File: config.mk
export PLATFORM = ihp-sg13g2
export DESIGN_NAME = cmp_share_arbiter
export DESIGN_NICKNAME = d
export VERILOG_FILES = /design/src/rtl/cmp_share_arbiter.sv
export SDC_FILE = /design/constraint.sdc
export NUM_CORES = 1
export LEC_CHECK = 0
export ABC_CLOCK_PERIOD_IN_PS = 2100
export BUFFER_PORTS_ARGS = -buffer_cell sg13g2_buf_1
export CORE_MARGIN = 22
export CORE_UTILIZATION = 55
export CTS_BUF_LIST = sg13g2_buf_4 sg13g2_buf_8
export DETAILED_ROUTE_END_ITERATION = 10
export PLACE_DENSITY = 0.83
export SLEW_MARGIN = 20
export SYNTH_ARGS = -nofsm -noshare
export SYNTH_HDL_FRONTEND = slang
export SYNTH_SLANG_ARGS = --single-unit
File: constraint.sdc
create_clock -name clk -period 2.1 [get_ports clk]
set_clock_uncertainty 0.2 [all_clocks]
set_input_delay 0.42 -clock clk [delete_from_list [all_inputs] [get_ports clk]]
set_output_delay 0.42 -clock clk [all_outputs]
set_load 0.02 [all_outputs]
File: src/rtl/cmp_share_arbiter.sv
// Round-robin arbiter that time-shares one unsigned magnitude comparator
// among NREQ requesters and returns a registered, index-tagged gt/eq/lt result.
module cmp_share_arbiter #(
    parameter int unsigned NREQ = 4,
    parameter int unsigned W    = 4,
    localparam int unsigned IDW = $clog2(NREQ)
) (
    input  logic              clk,
    input  logic              rst_n,
    input  logic [NREQ-1:0]   req,
    input  logic [NREQ*W-1:0] a_in,
    input  logic [NREQ*W-1:0] b_in,
    output logic [NREQ-1:0]   gnt,
    output logic              busy,
    output logic              rsp_valid,
    output logic [IDW-1:0]    rsp_id,
    output logic              rsp_gt,
    output logic              rsp_eq,
    output logic              rsp_lt
);

    typedef enum logic [1:0] {S_IDLE, S_CMP, S_RSP} state_e;

    state_e          state_q, state_d;
    logic [IDW-1:0]  ptr_q, ptr_d;
    logic [IDW-1:0]  id_q, id_d;
    logic [W-1:0]    op_a_q, op_a_d;
    logic [W-1:0]    op_b_q, op_b_d;
    logic [NREQ-1:0] gnt_q, gnt_d;
    logic            busy_q, busy_d;
    logic            rsp_valid_q, rsp_valid_d;
    logic [IDW-1:0]  rsp_id_q, rsp_id_d;
    logic            rsp_gt_q, rsp_gt_d;
    logic            rsp_eq_q, rsp_eq_d;
    logic            rsp_lt_q, rsp_lt_d;

    logic [IDW-1:0]  win;
    logic [IDW-1:0]  cand;
    logic            found;
    logic            any_req;

    assign any_req = |req;

    // First set request at or after ptr, wrapping through the index width.
    always_comb begin
        win   = '0;
        cand  = '0;
        found = 1'b0;
        for (int unsigned k = 0; k < NREQ; k++) begin
            cand = ptr_q + IDW'(k);
            if (!found && req[cand]) begin
                win   = cand;
                found = 1'b1;
            end
        end
    end

    always_ff @(posedge clk or negedge rst_n) begin
        if (!rst_n) begin
            state_q <= S_IDLE;
        end else begin
            state_q <= state_d;
        end
    end

    always_comb begin
        state_d = state_q;
        case (state_q)
            S_IDLE:  if (any_req) state_d = S_CMP;
            S_CMP:   state_d = S_RSP;
            S_RSP:   state_d = S_IDLE;
            default: state_d = S_IDLE;
        endcase
    end

    always_comb begin
        gnt_d       = '0;
        busy_d      = (state_d != S_IDLE);
        ptr_d       = ptr_q;
        id_d        = id_q;
        op_a_d      = op_a_q;
        op_b_d      = op_b_q;
        rsp_valid_d = 1'b0;
        rsp_id_d    = rsp_id_q;
        rsp_gt_d    = rsp_gt_q;
        rsp_eq_d    = rsp_eq_q;
        rsp_lt_d    = rsp_lt_q;
        case (state_q)
            S_IDLE: begin
                if (any_req) begin
                    gnt_d[win] = 1'b1;
                    op_a_d     = a_in[win*W +: W];
                    op_b_d     = b_in[win*W +: W];
                    id_d       = win;
                end
            end
            S_CMP: begin
                rsp_gt_d    = (op_a_q >  op_b_q);
                rsp_eq_d    = (op_a_q == op_b_q);
                rsp_lt_d    = (op_a_q <  op_b_q);
                rsp_id_d    = id_q;
                rsp_valid_d = 1'b1;
                ptr_d       = id_q + IDW'(1);
            end
            default: ;
        endcase
    end

    always_ff @(posedge clk or negedge rst_n) begin
        if (!rst_n) begin
            ptr_q       <= '0;
            id_q        <= '0;
            op_a_q      <= '0;
            op_b_q      <= '0;
            gnt_q       <= '0;
            busy_q      <= 1'b0;
            rsp_valid_q <= 1'b0;
            rsp_id_q    <= '0;
            rsp_gt_q    <= 1'b0;
            rsp_eq_q    <= 1'b0;
            rsp_lt_q    <= 1'b0;
        end else begin
            ptr_q       <= ptr_d;
            id_q        <= id_d;
            op_a_q      <= op_a_d;
            op_b_q      <= op_b_d;
            gnt_q       <= gnt_d;
            busy_q      <= busy_d;
            rsp_valid_q <= rsp_valid_d;
            rsp_id_q    <= rsp_id_d;
            rsp_gt_q    <= rsp_gt_d;
            rsp_eq_q    <= rsp_eq_d;
            rsp_lt_q    <= rsp_lt_d;
        end
    end

    assign gnt       = gnt_q;
    assign busy      = busy_q;
    assign rsp_valid = rsp_valid_q;
    assign rsp_id    = rsp_id_q;
    assign rsp_gt    = rsp_gt_q;
    assign rsp_eq    = rsp_eq_q;
    assign rsp_lt    = rsp_lt_q;

endmodule
== Yosys cells after proc, flatten, opt, wreduce, memory -nomap -nowiden ==
Index checks and enable logic that the tools add are counted.

* Input port bits: 38
* Output and inout port bits: 11
* Register bits: 25

* Add/subtract/negate cells: 4
* Equality and inequality tests: 2
* Shift operators: 2
* Reductions and logical operators: 11
* Magnitude comparators: 8
* Muxes and demuxes: 22

{| class="wikitable"
|+ Operators with widths
! cell !! count
|-
| 16-bit by 5-bit indexed part select with 4-bit output || 2
|-
| 2-bit by 3-bit < comparator with 1-bit output (second input constant) || 5
|-
| 2-bit two-way mux || 5
|-
| 1-bit two-way mux || 9
|-
| 1-bit binary-select mux with 2-bit select || 4
|-
| 4-bit two-way mux || 2
|-
| 2-bit by 1-bit adder with 2-bit output (second input constant) || 2
|-
| 2-bit adder (second input constant) || 2
|-
| 4-bit equality test || 1
|-
| 4-bit greater-than comparator || 1
|-
| 1-bit logical AND || 4
|-
| 4-bit < comparator || 1
|-
| 2-bit case mux with 2 select lines || 1
|-
| 4-bit OR reduction || 1
|-
| 1-bit zero test || 3
|-
| 1-bit demux with 2-bit select || 1
|-
| 2-bit by 1-bit equality test with 1-bit output (second input constant) || 1
|-
| 2-bit by 1-bit >= comparator with 1-bit output (second input constant) || 1
|-
| 2-bit zero test || 1
|-
| 2-bit AND reduction || 1
|-
| 2-bit nonzero test || 1
|}

== Logic depth before layout (Yosys ltp) ==
Gate-level depths: netlist (run 1).

* Depth in word-level cells: 18
* Depth in mapped cells: 7
* Depth with buffers taken out: 5

== Worst setup path after synthesis (run 1) ==
OpenSTA, ideal clock, no wires.

* Path kind: input -> register
* From: in req[0]
* To: reg op_b_q[1]
* Path buffers: 1
* Data required time: 1762 ps
* Slack: 728 ps
* Stages on the path: 6
* Arrival time: 1033 ps
* Setup time: 138 ps
* Path through: nand2_2 > a21o_1 > nor2b_2 > buf_4 > a22oi_1 > a221oi_1

* Cells in the longest elaborated chain, start to end: 13
* Elaborated cells between the ends (all ways): 24
* Classes of those cells: shift: 1; mux: 15; reduce/logical: 8

{| class="wikitable"
|+ Ends and longest elaborated chain
! what !! RTL line !! RTL
|-
| from (decl) || 10 || <nowiki>input logic [NREQ-1:0] req,</nowiki>
|-
| 1-bit binary-select mux with 2-bit select || 51 || <nowiki>if (!found && req[cand]) begin</nowiki>
|-
| 1-bit two-way mux (not written as such) || 51 ||
|-
| 1-bit two-way mux || 51 ||
|-
| 1-bit zero test || 51 ||
|-
| 1-bit logical AND || 51 ||
|-
| 1-bit two-way mux || 51 ||
|-
| 1-bit zero test || 51 ||
|-
| 1-bit logical AND || 51 ||
|-
| 1-bit two-way mux || 51 ||
|-
| 1-bit zero test || 51 ||
|-
| 1-bit logical AND || 51 ||
|-
| 2-bit two-way mux || 51 ||
|-
| 16-bit by 5-bit indexed part select with 4-bit output || 93 || <nowiki>op_b_d = b_in[win*W +: W];</nowiki>
|-
| to (signal assigned) || 126 || <nowiki>op_b_q <= op_b_d;</nowiki>
|-
| to (decl) || 28 || <nowiki>logic [W-1:0] op_b_q, op_b_d;</nowiki>
|}

Several ways; a longest one is shown, not always the timed one. The select of a mux whose other input is x is not followed.
A chain may end at the register's enable or synchronous reset.

== Worst setup path after layout (run 1) ==
* From: in req[1]
* To: reg op_a_q[2]

* Cells in the longest elaborated chain, start to end: 13
* Elaborated cells between the ends (all ways): 24
* Classes of those cells: shift: 1; mux: 15; reduce/logical: 8

{| class="wikitable"
|+ Ends and longest elaborated chain
! what !! RTL line !! RTL
|-
| 1-bit binary-select mux with 2-bit select || 51 ||
|-
| 1-bit two-way mux (not written as such) || 51 ||
|-
| 1-bit two-way mux || 51 ||
|-
| 1-bit zero test || 51 ||
|-
| 1-bit logical AND || 51 ||
|-
| 1-bit two-way mux || 51 ||
|-
| 1-bit zero test || 51 ||
|-
| 1-bit logical AND || 51 ||
|-
| 1-bit two-way mux || 51 ||
|-
| 1-bit zero test || 51 ||
|-
| 1-bit logical AND || 51 ||
|-
| 2-bit two-way mux || 51 ||
|-
| 16-bit by 5-bit indexed part select with 4-bit output || 92 || <nowiki>op_a_d = a_in[win*W +: W];</nowiki>
|-
| to (signal assigned) || 125 || <nowiki>op_a_q <= op_a_d;</nowiki>
|-
| to (decl) || 27 || <nowiki>logic [W-1:0] op_a_q, op_a_d;</nowiki>
|}

Several ways; a longest one is shown, not always the timed one. The select of a mux whose other input is x is not followed.

==> flow_summary_export.csv, run 1 <==
group,metric,value,unit
status,outcome,"finished clean",
timing,setup_violations,0,
global_routing,grt_start_max_net_pins,9,
timing,finalCritPeriodShare,72.2,%
global_routing,grt_use_metal4,0.241,%
clocking,ctsHoldBuffers,0,
final_layout,final_area,2790,um2
floorplanning,die-area,12000,um2
timing,drv_fanout,0,
timing,tightest_slew,270,ps
final_layout,diodes,0,
clocking,cts.sinks,24,
timing,finalHoldViolations,0,
final_layout,drive_above_1_share,5.00,%
floorplanning,die_y,109,um
synthesis,syn_inst,141,
critical_path,timing.rr.end,"op_a_q[2]",
pwr,vdd_ir_drop_max,4.15,mV
critical_path,reg2reg_depth,6,
place,dpl.hpwl,4100,um
routing,ant_nets,0,
place,placed_area,2720,um2
floorplanning,start_util,56.1,%
synthesis,syn_nets,179,
global_routing,metal2_usage,14.7,%
final_layout,final_cell_mix,"62 x buf_1, 24 x dfrbpq_1, 18 x and2_1",
synthesis,ys_warn_count,1,
floorplanning,core_area,4190,um2
critical_path,end_kind,"flop",
critical_path,start_kind,"input port",
global_routing,use_metal3,9.19,%
clocking,cts_root_buf,"buf_4",
synthesis,syn_area,2360,um2
clocking,h-tree-depth,2,
pwr,p_leak,0.0994,uW
timing,post-route-min-period,1520,ps
clocking,path_clk_slew,40,ps
critical_path,arrival,1360,ps
synthesis,ys_ff_latch,24,
synthesis,avgSynthCellArea,16.7,um2
final_layout,syn_to_final_growth,18.6,%
routing,via_count,1171,
worst_hold_path,hold_class,"flop to flop",
final_layout,final_common_cell,"buf_1",
routing,drt-total-wl,4700,um
clocking,cts_tree,"done",
clocking,insertion_delay,180,ps
worst_hold_path,hold_path_depth,2,
clocking,numCtsBuffers,5,
timing,slew_headroom,89.2,%
routing,vias_per_cell,5.86,
final_layout,nNetsFinal,240,
floorplanning,io_pins,49,
critical_path,r2r_start,"ptr_q[1]",
synthesis,yosys.cell_types.count,27,
routing,drt_first_iter_violations,41,
clocking,post_cts_resized,0,
pwr,power_density,651,nW/um2
global_routing,grt-ovfl-total,0,
timing,max_clock_freq,659,MHz
critical_path,path_class,"input port to flop",
global_routing,antenna_found_initial,0,
job,drv_cap,0,
critical_path,crit_path_max_fanout,8,
routing,wl_per_cell,23.5,um
timing,rsz0062_at_grt,"no",
routing,drc_errors,0,
worst_hold_path,hold_end,"rsp_gt",
floorplanning,n_tap_cell,0,
timing,report.final.slew_viol_count,0,
routing,dr.pass1.iters,4,
critical_path,crit_required,1940,ps
global_routing,grt_pass1_wl,7720,um
global_routing,grt_pass1_vias,1244,
synthesis,yosysSeqAreaShare,49.9,%
worst_hold_path,hp-start,"rsp_gt",
global_routing,grtUsageTotal,5.85,%
clocking,post-cts-setup-buffers,0,
floorplanning,placementRows,17,
floorplanning,fp.dieW,109,um
critical_path,reg2reg_slack,600,ps
clocking,clk_path_buf_depth,2,
place,port-buffer-count,48,
global_routing,grt.busiest_layer,"Metal2",
timing,setup_tns,0,ps
place,gp_congestion,0.619,
==> per-stage QoR <==
| step | util, % | power, uW | std cells | hold slack, ps | worst slack (ps) |
|---|---|---|---|---|---|
| 3_3_place_gp | 64.8 | 1630 | 195 | 69.1 | 471 |
| 4_1_cts | 66.6 | 1830 | 200 | 89.9 | 598 |
| 6_report | 66.6 | 1820 | 200 | 88.9 | 583 |
| 5_1_grt | 66.6 | 1940 | 200 | 113 | 428 |
| 3_5_place_dp | 64.8 | 1650 | 195 | 78.3 | 413 |
| 2_1_floorplan | - | 1490 | 141 | 84.3 | 728 |
==> state kept, by name (all words and copies together), names as in the netlist, 2 cells and up <==
name,count
gnt,4
id_q,2
op_a_q,4
op_b_q,4
ptr_q,2
rsp_id,2
==> how the worst max path moves through the flow <==
stage                   from         to  slack [ps]
global route        ptr_q[1]  op_a_q[1]         430
floorplan             req[0]  op_b_q[1]         730
detailed placement    req[1]  op_a_q[2]         410
finish                req[1]  op_a_q[2]         580
global placement      req[1]  op_b_q[1]         470
CTS                   req[1]  op_a_q[2]         600
==> Yosys cell counts <==
master	number	area, um2
inv_1	5	27.2
buf_4	3	43.5
dfrbpq_1	24	1180
nor2_1	12	87.1
o21ai_1	5	45.4
and2_1	18	163
a221oi_1	10	145
mux2_1	3	54.4
a22oi_1	16	174
nand3b_1	1	12.7
nor4_1	1	10.9
nor2b_1	2	18.1
nor2b_2	1	12.7
nand3_1	1	9.07
a21oi_1	3	27.2
nand4_1	1	10.9
nand2b_1	5	45.4
nor3_1	3	27.2
buf_2	3	27.2
or2_1	3	27.2
nand2_1	8	58.1
xnor2_1	5	72.6
inv_2	1	7.26
buf_1	2	14.5
nand2_2	1	10.9
a21o_1	2	25.4
nor2_2	2	21.8
==> kinds of logic after synthesis <==
family,Yosys count,synth area share (%)
buffers and inverters,14,5.09
flip-flops,24,49.9
AND/OR/NAND/NOR,59,21.9
AO/OA/AOI/OAI,36,17.7
multiplexers,3,2.31
XOR/XNOR,5,3.08
==> final cells by class <==
class,instances,area (um2)
multi-input cells,103,1060
inverters,6,34.5
fillers,223,1400
flip-flops and latches,24,1180
repair buffers,62,450
clock buffers,5,72.6
==> per-layer routing <==
metal / up-vias / wire length, um / part of all wire [%]
Metal5: - / 12 / 0.26
Metal4: 2 / 126 / 2.7
Metal3: 21 / 2100 / 45
Metal2: 507 / 2470 / 52
Metal1: 641 / - / -
==> report_power, final <==
part           total [uW]  internal (uW)  switching, uW
Combinational         640            285            354
Sequential           1000            911           92.4
Clock                 173           87.6           85.7
==> worst max-delay path: stages <==
cell and delay (ps):
buf_1 90, nand2b_1 50, nand3_1 150, nand3b_1 190, buf_1 190, a22oi_1 110
a221oi_1 160
Power figures use the tool's default switching activity.
==> run 2, diff against run 1 <==
--- a/config.mk
+++ b/config.mk
@@ -5,13 +5,15 @@
 export SDC_FILE = /design/constraint.sdc
 export NUM_CORES = 1
 export LEC_CHECK = 0
-export ABC_CLOCK_PERIOD_IN_PS = 2100
+export ABC_AREA = 1
+export ABC_CLOCK_PERIOD_IN_PS = 1300
 export BUFFER_PORTS_ARGS = -buffer_cell sg13g2_buf_1
+export CORE_ASPECT_RATIO = 0.75
 export CORE_MARGIN = 22
-export CORE_UTILIZATION = 55
+export CORE_UTILIZATION = 49
 export CTS_BUF_LIST = sg13g2_buf_4 sg13g2_buf_8
 export DETAILED_ROUTE_END_ITERATION = 10
-export PLACE_DENSITY = 0.83
+export PLACE_DENSITY = 0.75
 export SLEW_MARGIN = 20
 export SYNTH_ARGS = -nofsm -noshare
 export SYNTH_HDL_FRONTEND = slang
==> constraint.sdc (replaced) <==
create_clock -name clk -period 1.3 [get_ports clk]
set_clock_uncertainty 0.2 [all_clocks]
set_input_delay 0.26 -clock clk [delete_from_list [all_inputs] [get_ports clk]]
set_output_delay 0.26 -clock clk [all_outputs]
set_load 0.02 [all_outputs]
==> run 2 against run 1 <==
The run now ends with setup timing unresolved. Setup slack worse by 970 ps. First-iteration DRC count increased to 2.7 times the previous value. Sequential share of layout area fell by 11 points. Die area up 22%. Critical path depth up 6. Cell count grew 60%. Synthesized cell count is 55% higher. Non-clock buffer count rose by 35. Count of clock-buffer cells in the layout unchanged.
==> flow_summary_export.csv, run 2 <==
group,metric,value,unit
timing,finalCritPeriodShare,130,%
place,gp_congestion,0.565,
clocking,path_clk_slew,50,ps
final_layout,final_cells,319,
global_routing,grt_pass1_vias,1744,
final_layout,final_cell_mix,"81 x buf_1, 38 x nand2_1, 32 x nand3_1",
synthesis,syn_area,2880,um2
global_routing,grt_pass1_wl,10700,um
routing,drt_first_iter_violations,111,
timing,setup_slack,-388,ps
worst_hold_path,hold_path_depth,2,
final_layout,final_common_cell,"buf_1",
clocking,h-tree-depth,2,
floorplanning,die_y,110,um
routing,wl_per_cell,21.1,um
job,drv_cap,0,
global_routing,antenna_found_initial,0,
clocking,cts_root_buf,"buf_4",
timing,finalHoldViolations,0,
critical_path,reg2reg_depth,13,
status,violations,"setup timing",
critical_path,path_class,"flop to flop",
place,dpl.hpwl,5310,um
timing,post-route-min-period,1690,ps
final_layout,nFillCells,304,
synthesis,yosys.area.top_type,"dfrbpq_1",
clocking,ctsHoldBuffers,0,
floorplanning,core_area,5680,um2
routing,vias_per_cell,5.36,
critical_path,crit_path_max_fanout,8,
synthesis,synth_area_leaders,"dfrbpq_1 41%, nand2_1 12%, nand3_1 10%, nor2b_1 5.7%, nor2_1 5.3%",
synthesis,ys.flop_type,"dfrbpq_1",
final_layout,diodes,0,
synthesis,avgSynthCellArea,13.1,um2
timing,setup_tns,-4290,ps
floorplanning,start_util,50.7,%
routing,via_count,1710,
clocking,cts.sinks,24,
routing,dr.pass1.iters,4,
timing,slew_headroom,89.8,%
critical_path,crit_required,1190,ps
critical_path,start_kind,"flop",
floorplanning,placementRows,17,
clocking,insertion_delay,200,ps
floorplanning,io_pins,49,
worst_hold_path,hp-start,"rsp_eq",
routing,drc_errors,0,
timing,drv_fanout,0,
timing,rsz0062_at_grt,"yes",
critical_path,path_cells,"buf_8 -> xor2_1 -> buf_1 -> nand2_1 -> nand3_1 -> nand2_1 -> nand2b_2 -> nand2_2 -> buf_8 -> nand3_1 -> nand3_1 -> nor2b_1 -> nor2b_2",
floorplanning,die-area,14600,um2
critical_path,timing.rr.end,"op_a_q[0]",
final_layout,nNetsFinal,356,
place,dp_cells,296,
worst_hold_path,hold_end,"rsp_eq",
place,port-buffer-count,48,
synthesis,synth_common_cells,"47 x nand2_1, 32 x nand3_1, 24 x dfrbpq_1, 21 x nor2_1, 20 x inv_1",
critical_path,cp-startpoint,"ptr_q[0]",
timing,tightest_slew,256,ps
final_layout,drive_above_1_share,19.7,%
timing,report.final.slew_viol_count,0,
synthesis,synth.most_common_cell,"nand2_1",
routing,drt-total-wl,6740,um
clocking,clk_path_buf_depth,2,
global_routing,grtUsageTotal,6.48,%
critical_path,crit_slowest_cell,"dfrbpq_2",
critical_path,cp_common_cell,"nand3_1",
synthesis,yosysSeqAreaShare,40.9,%
final_layout,final_area,3810,um2
place,placed_area,3470,um2
final_layout,syn_to_final_growth,32.4,%
synthesis,ys_ff_latch,24,
synthesis,yosysTopAreaCellShare,40.9,%
critical_path,arrival,1580,ps
worst_hold_path,hold_class,"flop to flop",
clocking,numCtsBuffers,5,
global_routing,grt_start_max_net_pins,9,
global_routing,grt-ovfl-total,0,
synthesis,ys_warn_count,1,
floorplanning,n_tap_cell,0,
synthesis,yosys.cell_types.count,27,
critical_path,slowest_delay,230,ps
timing,setup_violations,14,
clocking,cts_tree,"done",
timing,max_clock_freq,592,MHz
synthesis,syn_inst,219,
critical_path,end_kind,"flop",
routing,ant_nets,0,
synthesis,syn_nets,257,
status,outcome,"finished with violations",
floorplanning,fp.dieW,132,um
critical_path,r2r_start,"ptr_q[0]",
critical_path,reg2reg_slack,-390,ps
run 2: cell count changes in the layout (fill, tap and decap cells not counted), moves of 9 or more:
cell,delta
nand3_1,+31
a221oi_1,-10
nand2_1,+30
inv_1,+17
nand2_2,+14
a22oi_1,-15
nor2b_1,+16
and2_1,-17
buf_2,+9
buf_1,+19
run 2: cells by family after synthesis:
logic type / synth area share [%]
compound gates: 6.50
xor+xnor: 1.51
buf+inv: 7.07
flops: 40.9
mux: 0.631
simple gates: 43.4
run 2: worst max path at each step:
stage / endpoint / slack [ps]
2_1_floorplan: op_a_q[1] / -130
6_report: op_a_q[0] / -390
3_3_place_gp: op_a_q[0] / -330
5_1_grt: op_a_q[2] / -480
3_5_place_dp: op_a_q[0] / -400
4_1_cts: op_a_q[0] / -310
run 2: through the flow:
stage	worst slack (ps)	utilization [%]	hold WS, ps
final	-388	67.1	89.0
after global routing	-477	67.1	116
after CTS	-312	64.4	93.7
after detailed placement	-399	61.1	80.7
after global placement	-327	61.1	76.6
after floorplan	-129	-	98.9
run 2: layout make-up:
cell class                 instances  area, um2  share of cell area, %
clock buffer                       5       72.6                   1.91
clock inverter                     3       16.3                  0.429
timing repair buffer              97        816                   21.4
inverter                          21        122                   3.19
sequential                        24       1180                   30.9
multi-input combinational        169       1600                   42.1
run 2: repair_timing:
item / CTS / global route
gates resized for setup: 11 / 18
pin swaps: 5 / 7
setup endpoints to repair: 14 / 16
setup buffers: 5 / 11
run 2: routing by layer:
layer / GRT usage, % / routed length [um] / vias to the layer above
Metal1: - / - / 923
Metal3: 10.1 / 2930 / 37
Metal5: 0 / 0 / -
Metal4: 0 / 141 / 0
Metal2: 16.6 / 3670 / 750
run 2: critical path, delay by kind of cell, from the launching register on:
family                    cells  cell delay, ps
xor gates and xnor gates      1             190
buffers and inverters         3             330
DFF                           1             230
and+or+nand+nor               9             640
Power of run 2 is left out: the tool's default activity adds up to more than one toggle a clock period on the data nets, which glitch-free logic cannot reach.
==> run 3, diff against run 2 <==
--- a/config.mk
+++ b/config.mk
@@ -11,7 +11,8 @@
 export CORE_ASPECT_RATIO = 0.75
 export CORE_MARGIN = 22
 export CORE_UTILIZATION = 49
-export CTS_BUF_LIST = sg13g2_buf_4 sg13g2_buf_8
+export CTS_BUF_LIST = sg13g2_buf_2 sg13g2_buf_4 sg13g2_buf_8
+export CTS_CLUSTER_SIZE = 4
 export DETAILED_ROUTE_END_ITERATION = 10
 export PLACE_DENSITY = 0.75
 export SLEW_MARGIN = 20
==> run 3 against run 2 <==
The run still ends with setup timing unresolved. Fmax decreased by 1.7%. Flip-flop and latch count unchanged. Via count decreased by 1.4%. Routed wire length increased by 0.33%. Setup slack got worse by 30 ps. Register-to-register slack got worse by 30 ps. Global-route usage about the same. Utilization decreased by 0.32 points. Largest cell class unchanged. Highest routed layer is now Metal5.
==> flow_summary_export.csv, run 3 (synthesis gave the netlist of run 2 again) <==
group,metric,value,unit
status,outcome,"finished with violations",
status,violations,"setup timing",
routing,wl_per_cell,21.4,um
floorplanning,n_tap_cell,0,
timing,rsz0062_at_grt,"yes",
timing,setup_slack,-418,ps
routing,ant_nets,0,
worst_hold_path,hold_class,"flop to flop",
global_routing,grt_pass1_wl,10700,um
clocking,insertion_delay,190,ps
timing,post-route-min-period,1720,ps
floorplanning,placementRows,17,
routing,via_count,1686,
timing,slew_headroom,90.4,%
critical_path,crit_path_max_fanout,8,
final_layout,utilization,66.8,%
final_layout,drive_above_1_share,19.6,%
final_layout,final_cell_mix,"82 x buf_1, 38 x nand2_1, 32 x nand3_1",
timing,max_clock_freq,582,MHz
routing,drt-total-wl,6760,um
clocking,clk_path_buf_depth,2,
routing,drc_errors,0,
timing,drv_fanout,0,
global_routing,grt-ovfl-total,0,
place,place_ws,-399,ps
timing,tightest_slew,242,ps
clocking,cts_tree,"done",
clocking,path_clk_slew,40,ps
critical_path,crit_required,1180,ps
floorplanning,die_y,110,um
timing,finalHoldViolations,0,
final_layout,syn_to_final_growth,31.8,%
floorplanning,die-area,14600,um2
floorplanning,fp.dieW,132,um
place,port-buffer-count,48,
place,dpl.hpwl,5310,um
critical_path,path_class,"flop to flop",
floorplanning,start_util,50.7,%
global_routing,grt_pass1_vias,1732,
timing,report.final.slew_viol_count,0,
timing,finalCritPeriodShare,132,%
global_routing,grt_start_max_net_pins,9,
clocking,h-tree-depth,2,
clocking,numCtsBuffers,5,
routing,vias_per_cell,5.34,
final_layout,final_common_cell,"buf_1",
critical_path,start_kind,"flop",
critical_path,end_kind,"flop",
final_layout,final_cells,316,
routing,drt_first_iter_violations,82,
place,dp_cells,296,
final_layout,diodes,0,
timing,setup_violations,14,
floorplanning,io_pins,49,
global_routing,grtUsageTotal,6.45,%
routing,dr.pass1.iters,4,
timing,hold_ws,88.9,ps
clocking,cts.sinks,24,
global_routing,antenna_found_initial,0,
floorplanning,core_area,5680,um2
critical_path,arrival,1590,ps
final_layout,nNetsFinal,353,
clocking,cts_root_buf,"buf_4",
place,gp_congestion,0.565,
job,drv_cap,0,
-- run 3: path summary, 6_finish.rpt --
check                          from   endpoint  slack, ps  cells past startpoint
min in group asynchronous     rst_n     gnt[3]        180                      1
min reg2reg                  rsp_eq     rsp_eq         90                      2
max reg2reg                ptr_q[0]  op_a_q[2]       -420                     13
max                        ptr_q[0]  op_a_q[2]       -420                     13
max in group asynchronous     rst_n     rsp_gt        410                      2
min                          rsp_eq     rsp_eq         90                      2
-- run 3: final cells by class --
type	instances	area, um2
fill	311	1890
multi-input combinational	169	1600
sequential	24	1180
timing repair buffer	94	787
inverter	21	122
clock buffer	8	99.8
-- run 3: worst max-delay path, stage by stage, from the launching register on --
cell      delay (ps)
dfrbpq_2         220
buf_8            100
xor2_1           180
buf_1            120
nand2_1           70
nand3_1           80
nand2_1           70
nand2b_2          40
nand2_2          120
buf_1            110
nor2_2            80
a21oi_1           80
nor2b_1           80
nor2b_1           50
-- run 3: metrics by stage --
stage,instance area [um2],TNS (ps)
finish,3790,-4510
floorplan,2880,-941
detailed placement,3470,-3910
CTS,3670,-3240
global route,3790,-5760
global placement,3470,-3240
-- run 3: repair_timing --
| action | 4_1_cts | 5_1_grt |
|---|---|---|
| gates resized for setup | 11 | 15 |
| hold buffers | 0 | 0 |
| pin swaps | 5 | 5 |
| setup buffers | 5 | 8 |
| setup endpoints to repair | 14 | 16 |
-- run 3: per-layer routing --
metal   GRT usage (%)  routed length (um)  vias to the layer above
Metal2           16.5                3670                      734
Metal1              -                   -                      916
Metal4              0                 186                        2
Metal5              0                   3                        -
Metal3           10.1                2900                       34
Power of run 3 is left out for the same reason.
